`src/rtl/div_unit.sv`:
```
// Sequential signed restoring divider: quotient on lo, remainder on hi, one quotient bit per cycle.
// Optional macro DIV_ZERO_EXC_EN: a zero divisor raises a one-cycle dzero pulse instead of running.
module div_unit #(
    parameter int WIDTH = 32
) (
    input  logic             clk,
    input  logic             reset,
    input  logic             div_start,
    input  logic [WIDTH-1:0] dividend,
    input  logic [WIDTH-1:0] divisor,
    output logic             busy,
    output logic             done,
    output logic [WIDTH-1:0] hi,
    output logic [WIDTH-1:0] lo,
    output logic             dzero
);

    localparam int CW = $clog2(WIDTH) + 1;

    typedef enum logic [1:0] {
        IDLE,
        RUN,
        FIX
    } state_t;

    state_t           state_q, state_d;
    logic             busy_q, busy_d;
    logic             done_q, done_d;
    logic [WIDTH-1:0] hi_q, hi_d;
    logic [WIDTH-1:0] lo_q, lo_d;
    logic [WIDTH-1:0] rem_q, rem_d;
    logic [WIDTH-1:0] quo_q, quo_d;
    logic [WIDTH-1:0] dvs_q, dvs_d;
    logic [CW-1:0]    cnt_q, cnt_d;
    logic             sq_q, sq_d;
    logic             sr_q, sr_d;
`ifdef DIV_ZERO_EXC_EN
    logic             dzero_q, dzero_d;
`endif

    logic [WIDTH-1:0] dividend_mag;
    logic [WIDTH-1:0] divisor_mag;
    logic [WIDTH:0]   rem_shift;
    logic [WIDTH:0]   trial;

    always_comb begin
        // NOTE: every _d gets a default first so no path through the case leaves it unassigned (no latch).
        state_d = state_q;
        busy_d  = busy_q;
        done_d  = 1'b0;
        hi_d    = hi_q;
        lo_d    = lo_q;
        rem_d   = rem_q;
        quo_d   = quo_q;
        dvs_d   = dvs_q;
        cnt_d   = cnt_q;
        sq_d    = sq_q;
        sr_d    = sr_q;
`ifdef DIV_ZERO_EXC_EN
        dzero_d = 1'b0;
`endif

        dividend_mag = dividend[WIDTH-1] ? -dividend : dividend;
        divisor_mag  = divisor[WIDTH-1]  ? -divisor  : divisor;

        // The remainder stays below the divisor magnitude (at most 2^(WIDTH-1)), so WIDTH+1 bits hold the sign.
        rem_shift = {rem_q, quo_q[WIDTH-1]};
        trial     = rem_shift - {1'b0, dvs_q};

        unique case (state_q)
            IDLE: begin
                if (div_start) begin
`ifdef DIV_ZERO_EXC_EN
                    if (divisor == '0) dzero_d = 1'b1;
                    else
`endif
                    begin
                        sq_d    = dividend[WIDTH-1] ^ divisor[WIDTH-1];
                        sr_d    = dividend[WIDTH-1];
                        quo_d   = dividend_mag;
                        dvs_d   = divisor_mag;
                        rem_d   = '0;
                        cnt_d   = '0;
                        busy_d  = 1'b1;
                        state_d = RUN;
                    end
                end
            end
            RUN: begin
                rem_d = trial[WIDTH] ? rem_shift[WIDTH-1:0] : trial[WIDTH-1:0];
                quo_d = {quo_q[WIDTH-2:0], ~trial[WIDTH]};
                cnt_d = cnt_q + CW'(1);
                if (cnt_q == CW'(WIDTH - 1)) state_d = FIX;
            end
            FIX: begin
                lo_d    = sq_q ? -quo_q : quo_q;
                hi_d    = sr_q ? -rem_q : rem_q;
                done_d  = 1'b1;
                busy_d  = 1'b0;
                state_d = IDLE;
            end
            default: state_d = IDLE;
        endcase
    end

    // NOTE: state is updated with non-blocking assignments so every flop samples the pre-edge values.
    always_ff @(posedge clk or posedge reset) begin
        if (reset) begin
            state_q <= IDLE;
            busy_q  <= 1'b0;
            done_q  <= 1'b0;
            hi_q    <= '0;
            lo_q    <= '0;
            rem_q   <= '0;
            quo_q   <= '0;
            dvs_q   <= '0;
            cnt_q   <= '0;
            sq_q    <= 1'b0;
            sr_q    <= 1'b0;
`ifdef DIV_ZERO_EXC_EN
            dzero_q <= 1'b0;
`endif
        end else begin
            state_q <= state_d;
            busy_q  <= busy_d;
            done_q  <= done_d;
            hi_q    <= hi_d;
            lo_q    <= lo_d;
            rem_q   <= rem_d;
            quo_q   <= quo_d;
            dvs_q   <= dvs_d;
            cnt_q   <= cnt_d;
            sq_q    <= sq_d;
            sr_q    <= sr_d;
`ifdef DIV_ZERO_EXC_EN
            dzero_q <= dzero_d;
`endif
        end
    end

    assign busy = busy_q;
    assign done = done_q;
    assign hi   = hi_q;
    assign lo   = lo_q;
`ifdef DIV_ZERO_EXC_EN
    assign dzero = dzero_q;
`else
    assign dzero = 1'b0;
`endif

endmodule

```
`config.mk`:
```
export PLATFORM = ihp-sg13g2
export DESIGN_NAME = div_unit
export DESIGN_NICKNAME = d
export VERILOG_FILES = /design/src/rtl/div_unit.sv
export SDC_FILE = /design/constraint.sdc
export NUM_CORES = 1
export LEC_CHECK = 0
export BUFFER_PORTS_ARGS = -buffer_cell sg13g2_buf_2
export CAP_MARGIN = 20
export CORE_UTILIZATION = 61
export CTS_CLUSTER_DIAMETER = 100
export DETAILED_ROUTE_END_ITERATION = 10
export GPL_TIMING_DRIVEN = 0
export PLACE_DENSITY = 0.84
export SYNTH_ARGS = -nofsm -noshare
export SYNTH_HDL_FRONTEND = slang
export SYNTH_SLANG_ARGS = --single-unit
```
`constraint.sdc`:
```
create_clock -name clk -period 4.75 [get_ports clk]
set_clock_uncertainty 0.05 [all_clocks]
set_input_delay 0.95 -clock clk [delete_from_list [all_inputs] [get_ports clk]]
set_output_delay 0.95 -clock clk [all_outputs]
set_load 0.01 [all_outputs]
```
---- Yosys cells after proc, flatten, opt, wreduce, memory -nomap -nowiden ----
Index checks and enable logic that the tools add are counted.
storage, ports and cells
  flip-flop bits (word level) ............. 172
  word-level logic and storage cells ...... 48
operators by class
  add/subtract/negate cells ............... 6
  equal/unequal tests ..................... 5
  multiplexer cells ....................... 17
  bitwise logic cells ..................... 2
  reduce and logical (&&, ||, !) cells .... 7
operators by type and width
  operator                                                          count
  32-bit two-way mux                                                7
  32-bit negator                                                    4
  32-bit one-hot mux with 2 select lines                            2
  33-bit by 32-bit subtractor with 33-bit output                    1
  6-bit one-hot mux with 2 select lines                             1
  2-bit AND reduction                                               4
  6-bit by 1-bit adder with 6-bit output (second input constant)    1
  6-bit by 5-bit == test with 1-bit output (second input constant)  1
  6-bit two-way mux                                                 1
  2-bit two-way mux                                                 2
  2-bit inequality test (second input constant)                     2
  2-bit one-hot mux with 2 select lines                             1
  2-bit nonzero test                                                2
  2-bit by 1-bit == test with 1-bit output (second input constant)  1
  2-bit == test (second input constant)                             1
  2-bit zero test                                                   1
  1-bit two-way mux                                                 2
  1-bit one-hot mux with 2 select lines                             1
  1-bit NOT                                                         1
  1-bit XOR                                                         1

---- Depth between registers and ports, before layout ----
Gate-level depths: netlist of the first run.
  depth after elaboration ................. 4
  gate-level depth with buffers ........... 20
  mapped depth without buffers ............ 12

---- Worst setup path after synthesis of the first run ----
Ideal clock, no wire load.
  path kind ............................... input to register
  start point ............................. input port dividend[1]
  end point ............................... register quo_q[30]
  library setup time ...................... 126 ps
  arrival ................................. 2754 ps
  required time ........................... 4574 ps
  path slack .............................. 1821 ps
  stages on the path ...................... 16
  path through ............................ buf_2 nor4_2 nand4_1 or4_1 buf_4 nor4_2 and3_1 buf_2 nand3b_1 buf_2 nor4_2 nand2b_1 or4_1 nand2_1 xor2_1 o21ai_1
on the way
  word-level cells in the longest chain between the ends .. 4
RTL lines
  what                                    RTL line  RTL
  start, declared                         9         input logic [WIDTH-1:0] dividend,
  32-bit negator                          63        dividend_mag = dividend[WIDTH-1] ? -dividend : dividend;
  32-bit two-way mux                      63
  32-bit two-way mux                      72        if (div_start) begin
  32-bit one-hot mux with 2 select lines  70        unique case (state_q)
  end signal, assigned                    130       quo_q <= quo_d;
  end, declared                           32        logic [WIDTH-1:0] quo_q, quo_d;
No other way between the ends. The select of a mux whose other input is x is not followed.
A chain may end at the register's enable or synchronous reset.

---- Final worst setup path of the first run ----
  start point ............................. register rem_q[4]
  end point ............................... register rem_q[10]
on the way
  word-level cells in the longest chain between the ends .. 3
RTL lines
  what                                            RTL line  RTL
  start, declared                                 31        logic [WIDTH-1:0] rem_q, rem_d;
  start signal, assigned                          129       rem_q <= rem_d;
  33-bit by 32-bit subtractor with 33-bit output  68        trial = rem_shift - {1'b0, dvs_q};
  32-bit two-way mux                              90        rem_d = trial[WIDTH] ? rem_shift[WIDTH-1:0] : trial[WIDTH-1:0];
  32-bit one-hot mux with 2 select lines          70
No other way between the ends.

==> results of run 1 <==
## registers in the layout, summed over array words and instances (netlist names)
| signal | cells |
|---|---|
| sr_q | 1 |
| dvs_q | 32 |
| cnt_q | 6 |
| busy | 1 |
| done | 1 |
| sq_q | 1 |
| hi | 32 |
| rem_q | 32 |
| lo | 32 |
| state_q | 2 |
| quo_q | 32 |
## critical path, cell delays in order (launching register included)
cell	delay [ps]
dfrbpq_1	190
buf_8	80
buf_1	160
nand2b_2	140
buf_8	80
nand4_1	190
nor3_2	100
a221oi_1	110
buf_4	120
a221oi_1	200
a221oi_1	170
o21ai_1	140
buf_4	140
a221oi_1	90
buf_4	120
a221oi_1	170
buf_4	150
or2_2	110
buf_16	90
buf_16	70
buf_1	230
mux2_1	170
nand4_1	170
## path summary, 6_finish.rpt
check	start	end	depth (start not counted)	slack, ps
min in group asynchronous	reset	rem_q[8]	3	970
worst max register to register	rem_q[4]	rem_q[10]	22	1340
worst max-delay path	rem_q[4]	rem_q[10]	22	1340
worst min register to register	hi[14]	hi[14]	2	230
max in group asynchronous	reset	quo_q[1]	6	2810
worst min-delay path	hi[14]	hi[14]	2	230
## layer usage
metal   up-vias  share of wire (%)
Metal5        -               0.24
Metal4       17                9.6
Metal3      993                 44
Metal2     6630                 46
Metal1     6783                  -
## area by class of cell
class	instances	share of cell area [%]
Sequential cell	172	30.1
Inverter	81	1.59
Tie cell	1	0.0259
Timing Repair Buffer	272	7.83
Clock inverter	12	0.233
Clock buffer	49	5.37
Multi-Input combinational cell	1272	46.7
Buffer	239	8.17
## cells by family after synthesis
| kind of cell | after synthesis | share of synthesized area (%) |
|---|---|---|
| XOR/XNOR | 154 | 9.22 |
| other | 1 | 0.0299 |
| buffers and inverters | 320 | 11.3 |
| AND/OR/NAND/NOR | 713 | 27.0 |
| multiplexers | 36 | 2.69 |
| flip-flops | 172 | 34.8 |
| AO/OA/AOI/OAI | 369 | 15.0 |
## cell usage in the layout, fill, tap and decap left out, types with 2 or more instances in the layout
master | netlist | final
a21o_1 | 18 | 18
or2_1 | 14 | 14
nor3_1 | 61 | 61
nor3_2 | 4 | 4
o21ai_1 | 206 | 206
buf_16 | 4 | 20
and4_1 | 2 | 2
nand3b_1 | 14 | 14
and2_1 | 14 | 14
a221oi_1 | 23 | 23
xnor2_1 | 86 | 86
nand2b_1 | 42 | 42
dfrbpq_1 | 172 | 172
mux2_1 | 36 | 36
buf_8 | 12 | 45
or4_1 | 28 | 28
nor4_1 | 38 | 38
nor2b_1 | 35 | 35
nor4_2 | 9 | 9
nand3_1 | 104 | 104
inv_1 | 79 | 91
a22oi_1 | 49 | 49
and3_1 | 5 | 5
a21oi_2 | 3 | 3
xor2_1 | 68 | 68
inv_2 | 2 | 2
nand2_1 | 204 | 204
a21oi_1 | 70 | 70
nor2_1 | 81 | 81
buf_2 | 25 | 146
nand2b_2 | 3 | 3
buf_1 | 176 | 327
or3_1 | 18 | 18
buf_4 | 22 | 22
nand4_1 | 34 | 34
## per-stage QoR
stage               setup slack (ps)  std cells
floorplan                        619       1765
global placement                -665       1886
detailed placement              1230       2037
CTS                             1400       2098
global route                    1150       2098
finish                          1340       2098
## where the power goes
group          switching, mW  internal, mW  total [mW]
Combinational           2.94          2.07        5.01
Sequential             0.159          2.79        2.95
Clock                  0.501          1.01        1.51
==> metrics.cfg, run 1 <==
[status]
status = finished, violations left
failed_checks = max-fanout violations

[die]
core_area_mm2 = 0.0391
die_x_um = 234
boundaryPins = 134
num_rows = 52
die_h_um = 234
taps = 0
die_area_mm2 = 0.0549
initial_utilization_pct = 62.1

[synth]
syn_area_per_cell_um2 = 13.7
ys_seq_area_share_pct = 34.8
yosysWarnings = 1
ys_seq_elements = 172
synthDistinctLibCells = 39
yosysMostFrequentCell = o21ai_1
synth_top_area_cell = dfrbpq_1
syn-instance-count = 1765
synthTopCellsByCount = o21ai_1, nand2_1, buf_1, dfrbpq_1, nand3_1
synth_ff_type = dfrbpq_1
synth_nets = 1832
ys_top_cells_by_area = dfrbpq_1, o21ai_1, nand2_1
yosysTopAreaCellShare_pct = 34.8
synth_area_mm2 = 0.0242

[critical_path]
crit_required_ps = 4920
start_kind = flop
crit_path_end_kind = flop
cp_max_fo = 8
crit_arrival_ps = 3590
critPathKind = reg2reg

[global_route]
grt_pass1_vias = 13600
globalRoute.totalOverflow = 0
busiest_layer = Metal2
antenna_found_initial = 0
grt_pass1_wl_um = 95900
track_usage_pct = 14.9
grt_use_metal3_pct = 23.6
grt_max_degree = 17
use_metal4_pct = 1.20
use_metal2_pct = 36.3

[layout]
area_growth_pct = 15.5
n_antenna_cell = 0
regArea_mm2 = 0.00843
drive_above_1_share_pct = 12.2
n_fill_cell = 1843
fin_util_pct = 71.7
multi_input_area_mm2 = 0.0131
fin_nets = 2155
fin_area_mm2 = 0.0280

[pwr]
p_leak_nw = 877
powerDensity_mw_per_mm2 = 338
power_mw = 9.47
ir_drop_mv = 9.76

[sta]
fin_crit_ps = 3410
hold_slack_ps = 232
tns_ps = 0
slew_violations = 0
setup_violations = 0
tightest_slew_ps = 418
final_hold_viol_count = 0
finalCritPeriodShare_pct = 71.9
fmax_ghz = 0.293
drv_fanout = 1
maxSlewHeadroom_pct = 83.3
rsz0062_at_grt = false

[cts]
clockBufferDepth = 3
cts_made_buffers = 49
cts.clk_slew.worst_paths_ps = 30
cts.htree.levels = 5
cts.sinks = 172
ctsResizeCount = 0
postCtsHoldBufs = 0
cts_tree = done
worstSkewPairLatency_ps = 390
cts_root_buf = buf_8
cts_setup_buffers = 0

[detailed_routing]
metal2Wirelength_um = 28800
drt_wl_total_um = 63000
postRouteAntennaNets = 0
drc = 0
wl_metal3_um = 28000
wl_per_cell_um = 30.0
wl_metal4_um = 6050
vias_per_cell = 6.87
first_pass_iters = 5
via_count = 14400
drtIter0Drc = 1341

[placement]
gp_congestion = 0.516
dpl.hpwl_um = 49100
place_area_mm2 = 0.0264
portBuffers = 121

[run]
max-cap-violations = 0

[hold_path]
hp-class = reg2reg

(Power assumes the default switching activity.)
==> run 2, diff against run 1 <==
--- a/config.mk
+++ b/config.mk
@@ -7,11 +7,11 @@
 export LEC_CHECK = 0
 export BUFFER_PORTS_ARGS = -buffer_cell sg13g2_buf_2
 export CAP_MARGIN = 20
-export CORE_UTILIZATION = 61
+export CORE_UTILIZATION = 55
 export CTS_CLUSTER_DIAMETER = 100
 export DETAILED_ROUTE_END_ITERATION = 10
 export GPL_TIMING_DRIVEN = 0
-export PLACE_DENSITY = 0.84
+export PLACE_DENSITY = 0.8
 export SYNTH_ARGS = -nofsm -noshare
 export SYNTH_HDL_FRONTEND = slang
 export SYNTH_SLANG_ARGS = --single-unit
==> constraint.sdc (replaced) <==
create_clock -name clk -period 2.8 [get_ports clk]
set_clock_uncertainty 0.05 [all_clocks]
set_input_delay 0.56 -clock clk [delete_from_list [all_inputs] [get_ports clk]]
set_output_delay 0.56 -clock clk [all_outputs]
set_load 0.01 [all_outputs]
==> run 2 against run 1 <==
Effect of this change:
- the run ends with max-fanout violations, negative setup slack unresolved
- sequential share of layout area is 1.5 points lower
- utilization fell by 3.7 points
- final cell count grew 6.1%
- first-iteration DRC count grew 6.4%
- highest routed layer unchanged
==> metrics.cfg, run 2 (synthesis results as in run 1) <==
[die]
die_h_um = 245  ; was 234 um
die_area_mm2 = 0.0600  ; was 0.0549 mm2
num_rows = 55  ; was 52
core_area_mm2 = 0.0435  ; was 0.0391 mm2
boundaryPins = 134  ; unchanged
taps = 0  ; unchanged
die_x_um = 245  ; was 234 um
initial_utilization_pct = 55.7  ; was 62.1%

[cts]
cts_made_buffers = 49  ; unchanged
cts.clk_slew.worst_paths_ps = 30  ; about the same
cts_root_buf = buf_8  ; unchanged
postCtsHoldBufs = 0  ; unchanged
cts.sinks = 172  ; unchanged
worstSkewPairLatency_ps = 380  ; was 390 ps
cts.htree.levels = 5  ; unchanged
cts_tree = done  ; unchanged
clockBufferDepth = 3  ; unchanged

[placement]
dpl.hpwl_um = 49500  ; was 49100 um
dp_slack_ps = -484  ; was 1230 ps
portBuffers = 121  ; unchanged
place_area_mm2 = 0.0264  ; about the same
gp_congestion = 0.516  ; about the same

[critical_path]
crit_path_cell_trace = buf_16 -> xnor2_1 -> a221oi_1 -> o21ai_1 -> a221oi_1 -> buf_4 -> a221oi_1 -> a221oi_1 -> o21ai_1 -> buf_4 -> a221oi_1 -> a221oi_1 -> buf_4 -> or2_2 -> buf_16 -> buf_16 -> buf_16 -> buf_1 -> mux2_1 -> nand4_1  ; was buf_8 -> buf_1 -> nand2b_2 -> buf_8 -> nand4_1 -> nor3_2 -> a221oi_1 -> buf_4 -> a221oi_1 -> a221oi_1 -> o21ai_1 -> buf_4 -> a221oi_1 -> buf_4 -> a221oi_1 -> buf_4 -> or2_2 -> buf_16 -> buf_16 -> buf_1 -> mux2_1 -> nand4_1
crit_required_ps = 2990  ; was 4920 ps
crit_arrival_ps = 3050  ; was 3590 ps
start_kind = flop  ; unchanged
critPathSlowestCell = a221oi_1  ; was buf_1
crit_family = compound AO/OA/AOI/OAI gates  ; was buffers and inverters
critPathKind = reg2reg  ; unchanged
max_stage_delay_ps = 220  ; was 230 ps
path_buf_inv = 8  ; was 10
worst-r2r-setup-slack_ps = -50  ; was 1340 ps
crit_path_end_kind = flop  ; unchanged
cp_max_fo = 8  ; unchanged
path_common_cell = a221oi_1  ; unchanged

[sta]
drv_fanout = 1  ; unchanged
slew_violations = 0  ; unchanged
rsz0062_at_grt = true  ; was false
setup_violations = 9  ; was 0
final_hold_viol_count = 0  ; unchanged
finalCritPeriodShare_pct = 102  ; was 71.9%
fin_crit_ps = 2850  ; was 3410 ps
tightest_slew_ps = 433  ; was 418 ps
layout_setup_ws_ps = -53.6  ; was 1340 ps
fmax_ghz = 0.350  ; was 0.293 GHz
maxSlewHeadroom_pct = 82.7  ; was 83.3%

[status]
failed_checks = max-fanout violations, negative setup slack  ; was max-fanout violations
status = finished, violations left  ; unchanged

[detailed_routing]
postRouteAntennaNets = 0  ; unchanged
first_pass_iters = 5  ; unchanged
via_count = 15100  ; was 14400
vias_per_cell = 6.78  ; was 6.87
drtIter0Drc = 1427  ; was 1341
drt_wl_total_um = 67900  ; was 63000 um
drc = 0  ; unchanged
wl_per_cell_um = 30.5  ; was 30.0 um

[global_route]
grt_pass1_wl_um = 101000  ; was 95900 um
antenna_found_initial = 0  ; unchanged
grt_pass1_vias = 14000  ; was 13600
grt_max_degree = 17  ; unchanged
track_usage_pct = 14.2  ; was 14.9%
globalRoute.totalOverflow = 0  ; unchanged

[layout]
n_antenna_cell = 0  ; unchanged
n_fill_cell = 2096  ; was 1843
regArea_mm2 = 0.00844  ; was 0.00843 mm2
fin_nets = 2282  ; was 2155
fin_area_mm2 = 0.0296  ; was 0.0280 mm2
final_cell_mix = buf_1, o21ai_1, nand2_1, dfrbpq_1, buf_2  ; unchanged
drive_above_1_share_pct = 14.0  ; was 12.2%
multi_input_area_mm2 = 0.0132  ; was 0.0131 mm2
final_common_cell = buf_1  ; unchanged
area_growth_pct = 22.0  ; was 15.5%

[pwr]
power_frac_clock_pct = 15.1  ; was 15.9%
p_sw_share_pct = 37.8  ; was 38.0%
seq_power_share_pct = 29.2  ; was 31.1%
power_mw = 17.3  ; was 9.47 mW
internal_power_mw = 10.8  ; was 5.87 mW
combPwrFrac_pct = 55.7  ; was 53.0%
powerDensity_mw_per_mm2 = 585  ; was 338 mW/mm2
ir_drop_mv = 30.1  ; was 9.76 mV
p_leak_nw = 1080  ; was 877 nW
p_switching_mw = 6.54  ; was 3.60 mW

[hold_path]
hp-class = reg2reg  ; unchanged

[run]
max-cap-violations = 0  ; unchanged

-- run 2: changes by cell type in the layout (fill, tap and decap cells not counted), sizes merged --
cell  change
buf     +127
-- run 2: final cells by class --
class	instances	share of cell area (%)
Multi-Input combinational cell	1272	44.6
Clock inverter	12	0.221
Timing Repair Buffer	415	12.8
Tie cell	1	0.0245
Buffer	223	7.15
Clock buffer	49	5.09
Inverter	81	1.53
Sequential cell	172	28.5
-- run 2: final timing paths --
path	start	to	depth (start not counted)
max	rem_q[7]	rem_q[25]	20
min	hi[15]	hi[15]	2
max reg2reg	rem_q[7]	rem_q[25]	20
min reg2reg	hi[15]	hi[15]	2
max in group asynchronous	reset	hi[12]	6
min in group asynchronous	reset	rem_q[26]	3
-- run 2: power groups by stage --
stage | Combinational [mW] | Clock (mW) | Sequential (mW)
final | 9.64 | 2.61 | 5.04
after global routing | 10.3 | 2.72 | 5.10
after CTS | 8.87 | 2.59 | 5.02
after detailed placement | 8.11 | 0 | 5.02
after global placement | 7.55 | 0 | 5.01
after floorplan | 5.96 | 0 | 4.99
-- run 2: worst register-to-register path: stages (launching register included) --
cell and delay, ps:
dfrbpq_2 200, buf_16 80, xnor2_1 110, a221oi_1 210
o21ai_1 90, a221oi_1 130, buf_4 170, a221oi_1 130
a221oi_1 220, o21ai_1 110, buf_4 100, a221oi_1 190
a221oi_1 130, buf_4 110, or2_2 150, buf_16 90
buf_16 70, buf_16 70, buf_1 80, mux2_1 140
nand4_1 100
-- run 2: stage by stage --
stage,TNS [ps],util (%),hold WS (ps),std cells
2_1_floorplan,0,-,228,1765
3_3_place_gp,-34260,58.3,223,1886
3_5_place_dp,-13000,60.8,225,2036
6_report,-277,68.0,230,2225
5_1_grt,-3530,68.0,246,2225
4_1_cts,-70.4,66.3,233,2169
-- run 2: repair_timing --
item,in CTS,in global routing
resized for setup,72,43
setup buffers,83,75
pin swaps,43,63
setup endpoints to repair,32,40
-- run 2: layer usage --
layer	vias up	routed length, um	track usage (%)
Metal5	-	162	0.0228
Metal4	22	6870	1.36
Metal3	1068	30100	22.5
Metal2	6952	30800	34.4
Metal1	7052	-	-
==> run 3, diff against run 2 <==
--- a/config.mk
+++ b/config.mk
@@ -7,6 +7,7 @@
 export LEC_CHECK = 0
 export BUFFER_PORTS_ARGS = -buffer_cell sg13g2_buf_2
 export CAP_MARGIN = 20
+export CORE_ASPECT_RATIO = 0.9
 export CORE_UTILIZATION = 55
 export CTS_CLUSTER_DIAMETER = 100
 export DETAILED_ROUTE_END_ITERATION = 10
==> run 3 against run 2 <==
Effect of this change:
- the flow still finishes with violations (max-fanout violations, negative setup slack)
- utilization fell by 0.54 points
- maximum frequency fell by 3.8%
- clock power barely moved
- die area barely moved
- total power barely moved
- sequential share of layout area rose by 0.29 points
- critical path depth rose by 8
- hold slack got worse by 0.61 ps
- global-route usage fell by 0.10 points
==> metrics.cfg, run 3 (synthesis results as in run 1) <==
[status]
status = finished, violations left  ; unchanged
failed_checks = max-fanout violations, negative setup slack  ; unchanged

[detailed_routing]
vias_per_cell = 6.84  ; was 6.78
drt_wl_total_um = 67500  ; was 67900 um
first_pass_iters = 6  ; was 5
via_count = 15000  ; was 15100
wl_per_cell_um = 30.8  ; was 30.5 um
wl_metal3_um = 30400  ; was 30100 um
metal2Wirelength_um = 29900  ; was 30800 um
postRouteAntennaNets = 0  ; unchanged
drtIter0Drc = 1490  ; was 1427
drc = 0  ; unchanged
wl_metal4_um = 6440  ; was 6870 um

[sta]
finalCritPeriodShare_pct = 106  ; was 102%
slew_violations = 0  ; unchanged
hold_slack_ps = 229  ; was 230 ps
drv_fanout = 1  ; unchanged
maxSlewHeadroom_pct = 83.3  ; was 82.7%
tns_ps = -3750  ; was -277 ps
final_hold_viol_count = 0  ; unchanged
fmax_ghz = 0.337  ; was 0.350 GHz
setup_violations = 33  ; was 9
rsz0062_at_grt = true  ; unchanged
tightest_slew_ps = 420  ; was 433 ps
fin_crit_ps = 2970  ; was 2850 ps
layout_setup_ws_ps = -167  ; was -53.6 ps

[critical_path]
path_common_cell = buf_1  ; was a221oi_1
critPathKind = reg2reg  ; unchanged
critPathSlowestCell = dfrbpq_2  ; was a221oi_1
crit_path_end_kind = flop  ; unchanged
crit_path_start = rem_q[4]  ; was rem_q[7]
r2r_start = rem_q[4]  ; was rem_q[7]
r2r-end = rem_q[21]  ; was rem_q[25]
max_stage_delay_ps = 210  ; was 220 ps
crit_arrival_ps = 3170  ; was 3050 ps
cp-endpoint = rem_q[21]  ; was rem_q[25]
start_kind = flop  ; unchanged
worst-r2r-setup-slack_ps = -170  ; was -50 ps
rr_worst_depth = 28  ; was 20
crit_required_ps = 3010  ; was 2990 ps
cp_max_fo = 6  ; was 8

[cts]
cts_tree = done  ; unchanged
worstSkewPairLatency_ps = 380  ; about the same
cts.clk_slew.worst_paths_ps = 30  ; about the same
cts.htree.levels = 5  ; unchanged
cts.sinks = 172  ; unchanged
cts_made_buffers = 49  ; unchanged
clockBufferDepth = 3  ; unchanged
postCtsHoldBufs = 0  ; unchanged
cts_root_buf = buf_8  ; unchanged

[layout]
regArea_mm2 = 0.00844  ; about the same
fin_nets = 2244  ; was 2282
fin_util_pct = 67.4  ; was 68.0%
final_cell_mix = buf_1, o21ai_1, nand2_1, dfrbpq_1, buf_2  ; unchanged
multi_input_area_mm2 = 0.0131  ; was 0.0132 mm2
drive_above_1_share_pct = 14.1  ; was 14.0%
final_common_cell = buf_1  ; unchanged
n_antenna_cell = 0  ; unchanged
area_growth_pct = 20.7  ; was 22.0%
n_fill_cell = 2071  ; was 2096

[die]
core_area_mm2 = 0.0434  ; was 0.0435 mm2
initial_utilization_pct = 55.9  ; was 55.7%
boundaryPins = 134  ; unchanged
die_area_mm2 = 0.0600  ; about the same
die_h_um = 234  ; was 245 um
taps = 0  ; unchanged
die_x_um = 256  ; was 245 um
num_rows = 52  ; was 55

[pwr]
combPwrFrac_pct = 56.1  ; was 55.7%
ir_drop_mv = 13.1  ; was 30.1 mV
power_mw = 17.3  ; about the same
internal_power_mw = 10.8  ; about the same
p_leak_nw = 1100  ; was 1080 nW
p_sw_share_pct = 37.6  ; was 37.8%
seq_power_share_pct = 29.0  ; was 29.2%
power_frac_clock_pct = 15.0  ; was 15.1%
p_switching_mw = 6.50  ; was 6.54 mW
powerDensity_mw_per_mm2 = 591  ; was 585 mW/mm2

[global_route]
grt_max_degree = 17  ; unchanged
grt_pass1_vias = 14000  ; about the same
globalRoute.totalOverflow = 0  ; unchanged
track_usage_pct = 14.1  ; was 14.2%
grt_pass1_wl_um = 99100  ; was 101000 um
antenna_found_initial = 0  ; unchanged

[placement]
portBuffers = 121  ; unchanged
dp_slack_ps = -496  ; was -484 ps
gp_congestion = 0.497  ; was 0.516
dpl.hpwl_um = 50600  ; was 49500 um

[hold_path]
hp-class = reg2reg  ; unchanged

[run]
max-cap-violations = 0  ; unchanged

==> run 3: cell types whose count changed in the layout (fill, tap and decap cells not counted), sizes merged <==
cell,change
buf,-38
==> run 3: what timing repair did <==
action / 4_1_cts / 5_1_grt
cloned: 0 / 0
endpoints found under the hold margin: 0 / 0
endpoints found under the setup margin: 34 / 41
setup buffers: 46 / 60
gates resized for setup: 64 / 36
pin swaps: 37 / 39
==> run 3: area by class of cell <==
type / instances / share of cell area, %
Multi-Input combinational cell: 1272 / 44.9
Sequential cell: 172 / 28.8
Timing Repair Buffer: 373 / 12.1
Buffer: 227 / 7.31
Clock buffer: 49 / 5.14
Inverter: 81 / 1.54
Clock inverter: 12 / 0.223
Tie cell: 1 / 0.0248
==> run 3: routing by layer <==
metal | global-route usage (%) | part of all wire [%]
Metal2 | 32.4 | 44
Metal3 | 23.6 | 45
Metal4 | 1.05 | 9.5
Metal5 | 0.353 | 0.98
==> run 3: per-stage QoR <==
| step | cells | cell area [um2] |
|---|---|---|
| 6_report | 2187 | 29300 |
| 5_1_grt | 2187 | 29300 |
| 4_1_cts | 2135 | 28700 |
| 3_5_place_dp | 2037 | 26400 |
| 3_3_place_gp | 1886 | 25300 |
| 2_1_floorplan | 1765 | 24200 |
==> run 3: power groups by stage <==
stage	Combinational (mW)	Clock [mW]	Sequential (mW)
2_1_floorplan	5.96	0	4.99
3_3_place_gp	7.57	0	5.01
3_5_place_dp	8.15	0	5.02
4_1_cts	8.82	2.57	5.00
5_1_grt	10.3	2.68	5.06
6_report	9.70	2.59	5.01
==> run 3: worst min path at each step <==
stage / depth (start not counted) / start / endpoint
3_3_place_gp: 2 / hi[25] / hi[25]
5_1_grt: 2 / hi[16] / hi[16]
6_report: 2 / hi[25] / hi[25]
3_5_place_dp: 2 / hi[27] / hi[27]
4_1_cts: 2 / hi[27] / hi[27]
2_1_floorplan: 2 / dvs_q[13] / dvs_q[13]
==> run 3: critical path, delay by kind of cell (launching register included) <==
family / cells / cell delay [ps]
buffers and inverters: 17 / 1250
AOI/OAI and AO/OA: 4 / 470
xor gates and xnor gates: 1 / 140
DFF: 1 / 210
and+or+nand+nor: 6 / 720
